--- src/rtl/ktms_afu_pkg.sv ---
// Shared widths, capability field map and table FSM encoding for the AFU
// capability path.
package ktms_afu_pkg;

  localparam int CTXTID_WIDTH  = 10;
  localparam int CTXTCAP_WIDTH = 7;
  localparam int TAG_WIDTH     = 8;

  // cpc dword bit positions that feed cap[0]..cap[6]
  localparam int CAP_SRC_B0 = 0;
  localparam int CAP_SRC_B1 = 1;
  localparam int CAP_SRC_B2 = 3;
  localparam int CAP_SRC_B3 = 60;
  localparam int CAP_SRC_B4 = 61;
  localparam int CAP_SRC_B5 = 62;
  localparam int CAP_SRC_B6 = 63;

  typedef enum logic {
    ST_INIT = 1'b0,
    ST_RUN  = 1'b1
  } cap_tbl_st_e;

  function automatic logic [CTXTCAP_WIDTH-1:0] cap_from_cpc(input logic [63:0] dw);
    return {dw[CAP_SRC_B6], dw[CAP_SRC_B5], dw[CAP_SRC_B4], dw[CAP_SRC_B3],
            dw[CAP_SRC_B2], dw[CAP_SRC_B1], dw[CAP_SRC_B0]};
  endfunction

endpackage

--- src/rtl/ktms_cap_tbl_mem.sv ---
// 1W1R synchronous capability RAM; a same-address write in the read cycle is
// forwarded into the read register (write-first).
module ktms_cap_tbl_mem #(
  parameter int addr_width = 9,
  parameter int data_width = 7
) (
  input  logic                  clk,
  input  logic                  rst_n,
  input  logic                  wr_en_i,
  input  logic [addr_width-1:0] wr_addr_i,
  input  logic [data_width-1:0] wr_data_i,
  input  logic                  rd_en_i,
  input  logic [addr_width-1:0] rd_addr_i,
  output logic [data_width-1:0] rd_data_o
);

  logic [data_width-1:0] mem_q [2**addr_width];
  logic [data_width-1:0] rd_q;

  // array contents are cleared by the owner's init sweep, not by reset
  always_ff @(posedge clk) begin
    if (wr_en_i) mem_q[wr_addr_i] <= wr_data_i;
  end

  always_ff @(posedge clk or negedge rst_n) begin
    if (!rst_n) begin
      rd_q <= '0;
    end else if (rd_en_i) begin
      rd_q <= (wr_en_i && (wr_addr_i == rd_addr_i)) ? wr_data_i : mem_q[rd_addr_i];
    end
  end

  assign rd_data_o = rd_q;

endmodule

--- src/rtl/ktms_afu_cap_tbl.sv ---
// Per-context capability table: zero-fill sweep after reset, parity-checked
// capability writes, and a one-deep valid/ready lookup pipeline.
module ktms_afu_cap_tbl
  import ktms_afu_pkg::*;
#(
  parameter int ctxtid_width  = CTXTID_WIDTH,
  parameter int ctxtcap_width = CTXTCAP_WIDTH,
  parameter int tag_width     = TAG_WIDTH
) (
  input  logic                     clk,
  input  logic                     reset,
  input  logic                     i_cap_wr_v,
  input  logic [ctxtid_width-1:0]  i_cap_wr_ctxt,
  input  logic [ctxtcap_width-1:0] i_cap_wr_d,
  input  logic                     i_lkp_v,
  output logic                     o_lkp_r,
  input  logic [ctxtid_width-1:0]  i_lkp_ctxt,
  input  logic [tag_width-1:0]     i_lkp_tag,
  output logic                     o_rsp_v,
  input  logic                     i_rsp_r,
  output logic [tag_width-1:0]     o_rsp_tag,
  output logic [ctxtcap_width-1:0] o_rsp_cap,
  output logic                     o_rsp_ctxt_err,
  output logic                     o_init_done,
  output logic [1:0]               o_perror
);

  localparam int idx_width = ctxtid_width - 1;

  cap_tbl_st_e              state_q, state_d;
  logic [idx_width-1:0]     ptr_q, ptr_d;
  logic                     s1_v_q, s1_v_d;
  logic [tag_width-1:0]     tag_q, tag_d;
  logic                     err_q, err_d;
  logic [1:0]               perror_q, perror_d;

  logic                     run;
  logic                     lkp_acc;
  logic                     wr_par_ok;
  logic                     lkp_par_ok;
  logic                     mem_we;
  logic [idx_width-1:0]     mem_waddr;
  logic [ctxtcap_width-1:0] mem_wdata;
  logic [ctxtcap_width-1:0] mem_rdata;

  // odd parity: a good context id has an odd number of ones including the lsb
  assign wr_par_ok  = ^i_cap_wr_ctxt;
  assign lkp_par_ok = ^i_lkp_ctxt;

  assign run     = (state_q == ST_RUN);
  assign o_lkp_r = run & (~s1_v_q | i_rsp_r);
  assign lkp_acc = i_lkp_v & o_lkp_r;

  always_ff @(posedge clk or negedge reset) begin
    if (!reset) begin
      state_q  <= ST_INIT;
      ptr_q    <= '0;
      s1_v_q   <= 1'b0;
      tag_q    <= '0;
      err_q    <= 1'b0;
      perror_q <= '0;
    end else begin
      state_q  <= state_d;
      ptr_q    <= ptr_d;
      s1_v_q   <= s1_v_d;
      tag_q    <= tag_d;
      err_q    <= err_d;
      perror_q <= perror_d;
    end
  end

  always_comb begin
    state_d   = state_q;
    ptr_d     = ptr_q;
    mem_we    = 1'b0;
    mem_waddr = i_cap_wr_ctxt[ctxtid_width-1:1];
    mem_wdata = i_cap_wr_d;
    case (state_q)
      ST_INIT: begin
        mem_we    = 1'b1;
        mem_waddr = ptr_q;
        mem_wdata = '0;
        ptr_d     = ptr_q + 1'b1;
        if (&ptr_q) state_d = ST_RUN;
      end
      ST_RUN: begin
        mem_we = i_cap_wr_v & wr_par_ok;
      end
      default: state_d = ST_INIT;
    endcase
  end

  always_comb begin
    s1_v_d   = s1_v_q;
    tag_d    = tag_q;
    err_d    = err_q;
    perror_d = perror_q;
    if (lkp_acc) begin
      s1_v_d = 1'b1;
      tag_d  = i_lkp_tag;
      err_d  = ~lkp_par_ok;
    end else if (i_rsp_r) begin
      s1_v_d = 1'b0;
    end
    if (i_cap_wr_v & ~run) perror_d[1] = 1'b1;
    if ((i_cap_wr_v & run & ~wr_par_ok) | (lkp_acc & ~lkp_par_ok)) perror_d[0] = 1'b1;
  end

  ktms_cap_tbl_mem #(
    .addr_width (idx_width),
    .data_width (ctxtcap_width)
  ) u_mem (
    .clk       (clk),
    .rst_n     (reset),
    .wr_en_i   (mem_we),
    .wr_addr_i (mem_waddr),
    .wr_data_i (mem_wdata),
    .rd_en_i   (lkp_acc),
    .rd_addr_i (i_lkp_ctxt[ctxtid_width-1:1]),
    .rd_data_o (mem_rdata)
  );

  assign o_rsp_v        = s1_v_q;
  assign o_rsp_tag      = tag_q;
  assign o_rsp_ctxt_err = err_q;
  assign o_rsp_cap      = err_q ? '0 : mem_rdata;
  assign o_init_done    = run;
  assign o_perror       = perror_q;

endmodule

--- config.mk ---
export PLATFORM = ihp-sg13g2
export DESIGN_NAME = ktms_afu_cap_tbl
export DESIGN_NICKNAME = d
export VERILOG_FILES = /design/src/rtl/ktms_afu_pkg.sv /design/src/rtl/ktms_cap_tbl_mem.sv /design/src/rtl/ktms_afu_cap_tbl.sv
export SDC_FILE = /design/constraint.sdc
export NUM_CORES = 2
export LEC_CHECK = 0
export BUFFER_PORTS_ARGS = -buffer_cell sg13g2_buf_2
export CAP_MARGIN = 40
export CORE_MARGIN = 30
export CORE_UTILIZATION = 52
export DETAILED_ROUTE_END_ITERATION = 16
export PLACE_DENSITY = 0.67
export SLEW_MARGIN = 25
export SYNTH_ARGS = -nofsm -noshare
export SYNTH_HDL_FRONTEND = slang
export SYNTH_SLANG_ARGS = --single-unit
--- constraint.sdc ---
create_clock -name clk -period 3.2 [get_ports clk]
set_input_delay 0.48 -clock clk [delete_from_list [all_inputs] [get_ports clk]]
set_output_delay 0.48 -clock clk [all_outputs]
set_load 0.01 [all_outputs]
==> flow_summary.rst <==
.. list-table::
   :header-rows: 1

   * - Metric
     - Value
   * - Post-Syn Area per Cell
     - 25.51 um2
   * - Setup fix buffers added after clock tree synthesis
     - 0
   * - I/O pin total
     - 61
   * - Proportion of netlist area held by the largest area contributor
     - approximately 56%
   * - Endpoints failing hold
     - 0
   * - Sequential fraction of the synthesis area
     - 56.10%
   * - Top fanout value on the critical path
     - 8
   * - Number of global-route vias before repair
     - roughly 110k
   * - Cell variety after synth
     - 40
   * - Count of final max-slew check failures
     - 0
   * - Clock slew seen by the registers of the worst setup and hold paths
     - 0.02 ns
   * - Worst slew pin tran
     - 0.9285 ns
   * - Fin util
     - 61.15%
   * - Post-detail-place hpwl
     - about 560 mm
   * - Horiz. Die Dim
     - 839.0 um
   * - Area growth, synth to finish
     - 17.48%
   * - Library cell with the highest instance count after synthesis
     - sg13g2_dfrbpq_1
   * - Pins over their fanout limit
     - 4
   * - Delay of the slowest critical-path stage
     - 0.43 ns
   * - Worst path setup slack after routing
     - -0.09409 ns
   * - Remaining antenna violation count after routing
     - 0
   * - Static leakage
     - 17490 nW
   * - Initial Util
     - 52.05%
   * - Worst-Skew Late Latency
     - about 0.55 ns
   * - Buf/Inv on CP
     - 8
   * - Combinational family with the most area after synthesis
     - multiplexers
   * - Number of antenna violations at the first check in global routing
     - 14
   * - DRC marker count from the first detailed-route iteration
     - 6931
   * - Number of rows created at floorplan
     - 206
   * - H-tree lvl count
     - 7
   * - Yosys warning count
     - 1
   * - Max Clock Skew
     - 0.01364 ns
   * - Mux cell area share after synthesis
     - 28.47%
   * - Fraction of synthesized cell area in xor and xnor cells
     - 0.1610%
   * - Simple-gate share of the synthesized area
     - 4.999%
   * - Startpoint of the tightest hold check path
     - u_mem.mem_q[347][3]
   * - Gate power share
     - under 10%
   * - Largest net degree at the start of global routing
     - 17
   * - Tap cell instance count
     - 0
   * - Switch share
     - 15.24%
   * - Pre-CTS setup slack
     - -0.8809 ns
   * - Critical path capture point type
     - register
   * - Min-Delay Endpoint
     - u_mem.mem_q[347][3]
   * - TritonCTS clock tree
     - built
   * - Sum of overflow across all layers after global routing
     - 0
   * - Time the worst path needs with I/O delays and setup
     - 3.294 ns
   * - Inserted Clock Buffers
     - 649
   * - Data arrival at the endpoint of the critical path
     - 3.72 ns
   * - Std-Cell Core Area
     - 606200 um2
   * - Final WL
     - approximately 740 mm
   * - Total DRC errors in the routed layout
     - 0
   * - Synthesized area
     - 315500 um2
   * - Cell-by-cell trace of the critical path
     - buf_2 > buf_16 > buf_2 > buf_16 > buf_2 > buf_1 > buf_1 > nand2b_1 > o21ai_1 > a221oi_1 > a22oi_1 > nand3_1 > o21ai_1 > o21ai_1 > buf_4 > a221oi_1 > nor3_1
   * - Hold Path Stages
     - 2
   * - Gp weighted congestion
     - 0.5088
   * - Switching component of the power
     - 17.07 mW
   * - Height of the die
     - 839.0 um
   * - Tcrit/Tclk final
     - 102.9%
   * - Top flip-flop cell by instance count after synthesis
     - sg13g2_dfrbpq_1
   * - Depth of the worst register-to-register path
     - 8
   * - Vias
     - 108300
   * - Worst supply voltage drop on vdd
     - 0.006971 V
   * - Hold/Removal Path Class
     - register to register
   * - Number of buffers on the longest clock path
     - 5
   * - Cell count after synthesis
     - about 12000
   * - Overall routing resource usage
     - between 10% and 20%
   * - Number of nets in the layout
     - 16960
   * - Fin area
     - around 370000 um2
   * - Highest-delay cell along the critical path
     - sg13g2_o21ai_1
   * - Mean number of vias per cell
     - about 6.4
   * - Critical R2R Launch
     - o_init_done
   * - Filler Cell Count
     - 27920
   * - Worst endpoint required time
     - 3.63 ns
   * - Reg2reg end
     - u_mem.mem_q[339][3]
   * - Compound-Gate Fraction of Synth Area
     - 3.881%
   * - Count of state elements after synthesis
     - around 3600
   * - Biggest area consumer among synthesized cells
     - sg13g2_dfrbpq_1
   * - Cells after DPL
     - 16260
   * - Number of buffers added on ports
     - 60
   * - Average wire per standard cell
     - between 40 and 50 um
   * - Run status
     - finished, violations left
   * - Violated checks
     - max-fanout violations, negative setup slack
   * - Final setup TNS
     - -0.09409 ns
   * - Wire length of the first global-routing pass
     - just over 1000 mm
   * - Fmax
     - roughly 0.30 GHz
   * - Leading post-synthesis cells by instance count
     - sg13g2_dfrbpq_1 (3613), sg13g2_mux2_1 (3365), sg13g2_nand2_1 (837), sg13g2_o21ai_1 (756), sg13g2_mux4_1 (755)
   * - Sequential Power Share
     - 54.6%
   * - Kind of launch point of the worst setup path
     - input port
   * - Number of clock sinks seen by CTS
     - 3613
   * - Placed standard-cell area
     - 338400 um2
   * - First-pass iteration count of the detailed router
     - 6
   * - Worst slew margin relative to its limit
     - a little over three fifths
   * - Share of power burned in the clock network
     - about 42%
   * - Power per cell area
     - 302.0 nW/um2
   * - Largest delay share family, worst path
     - buffers and inverters
   * - Reg2reg setup slack
     - 0.15 ns
   * - Category of the critical setup timing path
     - input port to register
   * - Share of post-route cells with drive strength above 1
     - 9.436%
   * - Area of the die
     - 703900 um2
   * - Cell at the root of the clock tree
     - sg13g2_buf_16
   * - Total internal power
     - 94.88 mW
   * - Biggest area contributors in the synthesized netlist
     - sg13g2_dfrbpq_1 (56%), sg13g2_mux2_1 (19%), sg13g2_mux4_1 (9.1%)
   * - Max-cap check violation count
     - 0
   * - RSZ-0062 raised after global routing
     - no
   * - Final setup violation count
     - 1
   * - Number of standard cells in the final layout excluding fillers
     - 16980
[cell type report]
type                       count  area (um2)  share of cell area, %
clock buffer                 710       32180                  8.682
tie                         3584       26010                  7.017
inverter                      23       128.8                0.03475
multi-input combinational   7225      118400                  31.93
timing repair buffer        1822       17020                  4.591
sequential                  3613      177000                  47.75
antenna                        2       10.89               0.002937
[per-stage QoR]
step / power (mW) / hold slack [ns]
after global placement: 64.95 / 0.2698
after CTS: 111.8 / 0.06406
after floorplan: 64.00 / 0.2604
after detailed placement: 64.96 / 0.2755
after global routing: 113.7 / 0.02782
final: 112.0 / 0.2798
[cell usage in the layout (no fill, tap or decap), drive strengths merged, types with 23 or more instances in the layout]
cell,count
nor4,35
dfrbpq,3613
nand4,50
mux4,755
inv,23
and2,32
buf,2523
a21oi,97
nor2,143
o21ai,756
xnor2,31
tiehi,3584
nand2,1049
a21o,31
nand2b,301
nor2b,55
nand3,102
mux2,3365
nor3,36
a22oi,194
a221oi,138
[what timing repair did]
| action | in CTS | in global routing |
|---|---|---|
| hold buffers | 9 | 0 |
| endpoints found under the setup margin | 1 | 0 |
| endpoints found under the hold margin | 9 | 0 |
| resized for setup | 1 | 0 |
[kinds of logic after synthesis]
family	count (synthesis)
AND/OR/NAND/NOR	1854
AO/OA/AOI/OAI	1216
XOR/XNOR	35
flip-flops	3613
other	1
buffers and inverters	1528
multiplexers	4120
[how the worst max path moves through the flow]
stage / cells past startpoint / slack [ns] / endpoint / start
2_1_floorplan: 11 / 1.20 / u_mem.rd_data_o[5] / i_lkp_ctxt[3]
3_3_place_gp: 16 / -0.28 / u_mem.rd_data_o[1] / i_lkp_ctxt[3]
3_5_place_dp: 17 / -0.88 / u_mem.rd_data_o[1] / i_lkp_ctxt[3]
4_1_cts: 17 / 0.15 / u_mem.rd_data_o[1] / i_lkp_ctxt[3]
5_1_grt: 9 / 0.03 / u_mem.mem_q[12][5] / o_init_done
6_report: 17 / -0.09 / u_mem.rd_data_o[1] / i_lkp_ctxt[3]
[per-layer routing]
layer	vias up	wire (um)	track usage (%)
Metal4	87	29000	0.8550
Metal2	51860	363100	29.80
Metal3	2564	343100	22.37
Metal1	53790	-	-
Metal5	-	2383	0.1301
[worst reg2reg max path: cells and delay by family (launching register included)]
kind                   cells  stage delay, ns
AO/OA/AOI/OAI              2            0.33
buffers and inverters      2            0.36
flip-flops                 1            0.29
AND/OR/NAND/NOR            4            1.90
[sequential cells by signal (all words and copies together), names as in the netlist]
register and count:
u_mem.mem_q 3584, ptr_q 9, o_rsp_tag 8, u_mem.rd_data_o 7, o_perror 2, o_init_done 1
o_rsp_ctxt_err 1, o_rsp_v 1
[power groups by stage]
stage	logic (mW)	clock network, mW	registers [mW]
global placement	3.27	0	61.7
CTS	3.29	47.3	61.2
global route	3.60	49.0	61.2
detailed placement	3.28	0	61.7
floorplan	2.32	0	61.7
finish	3.39	47.4	61.2
(Power assumes the default switching activity.)
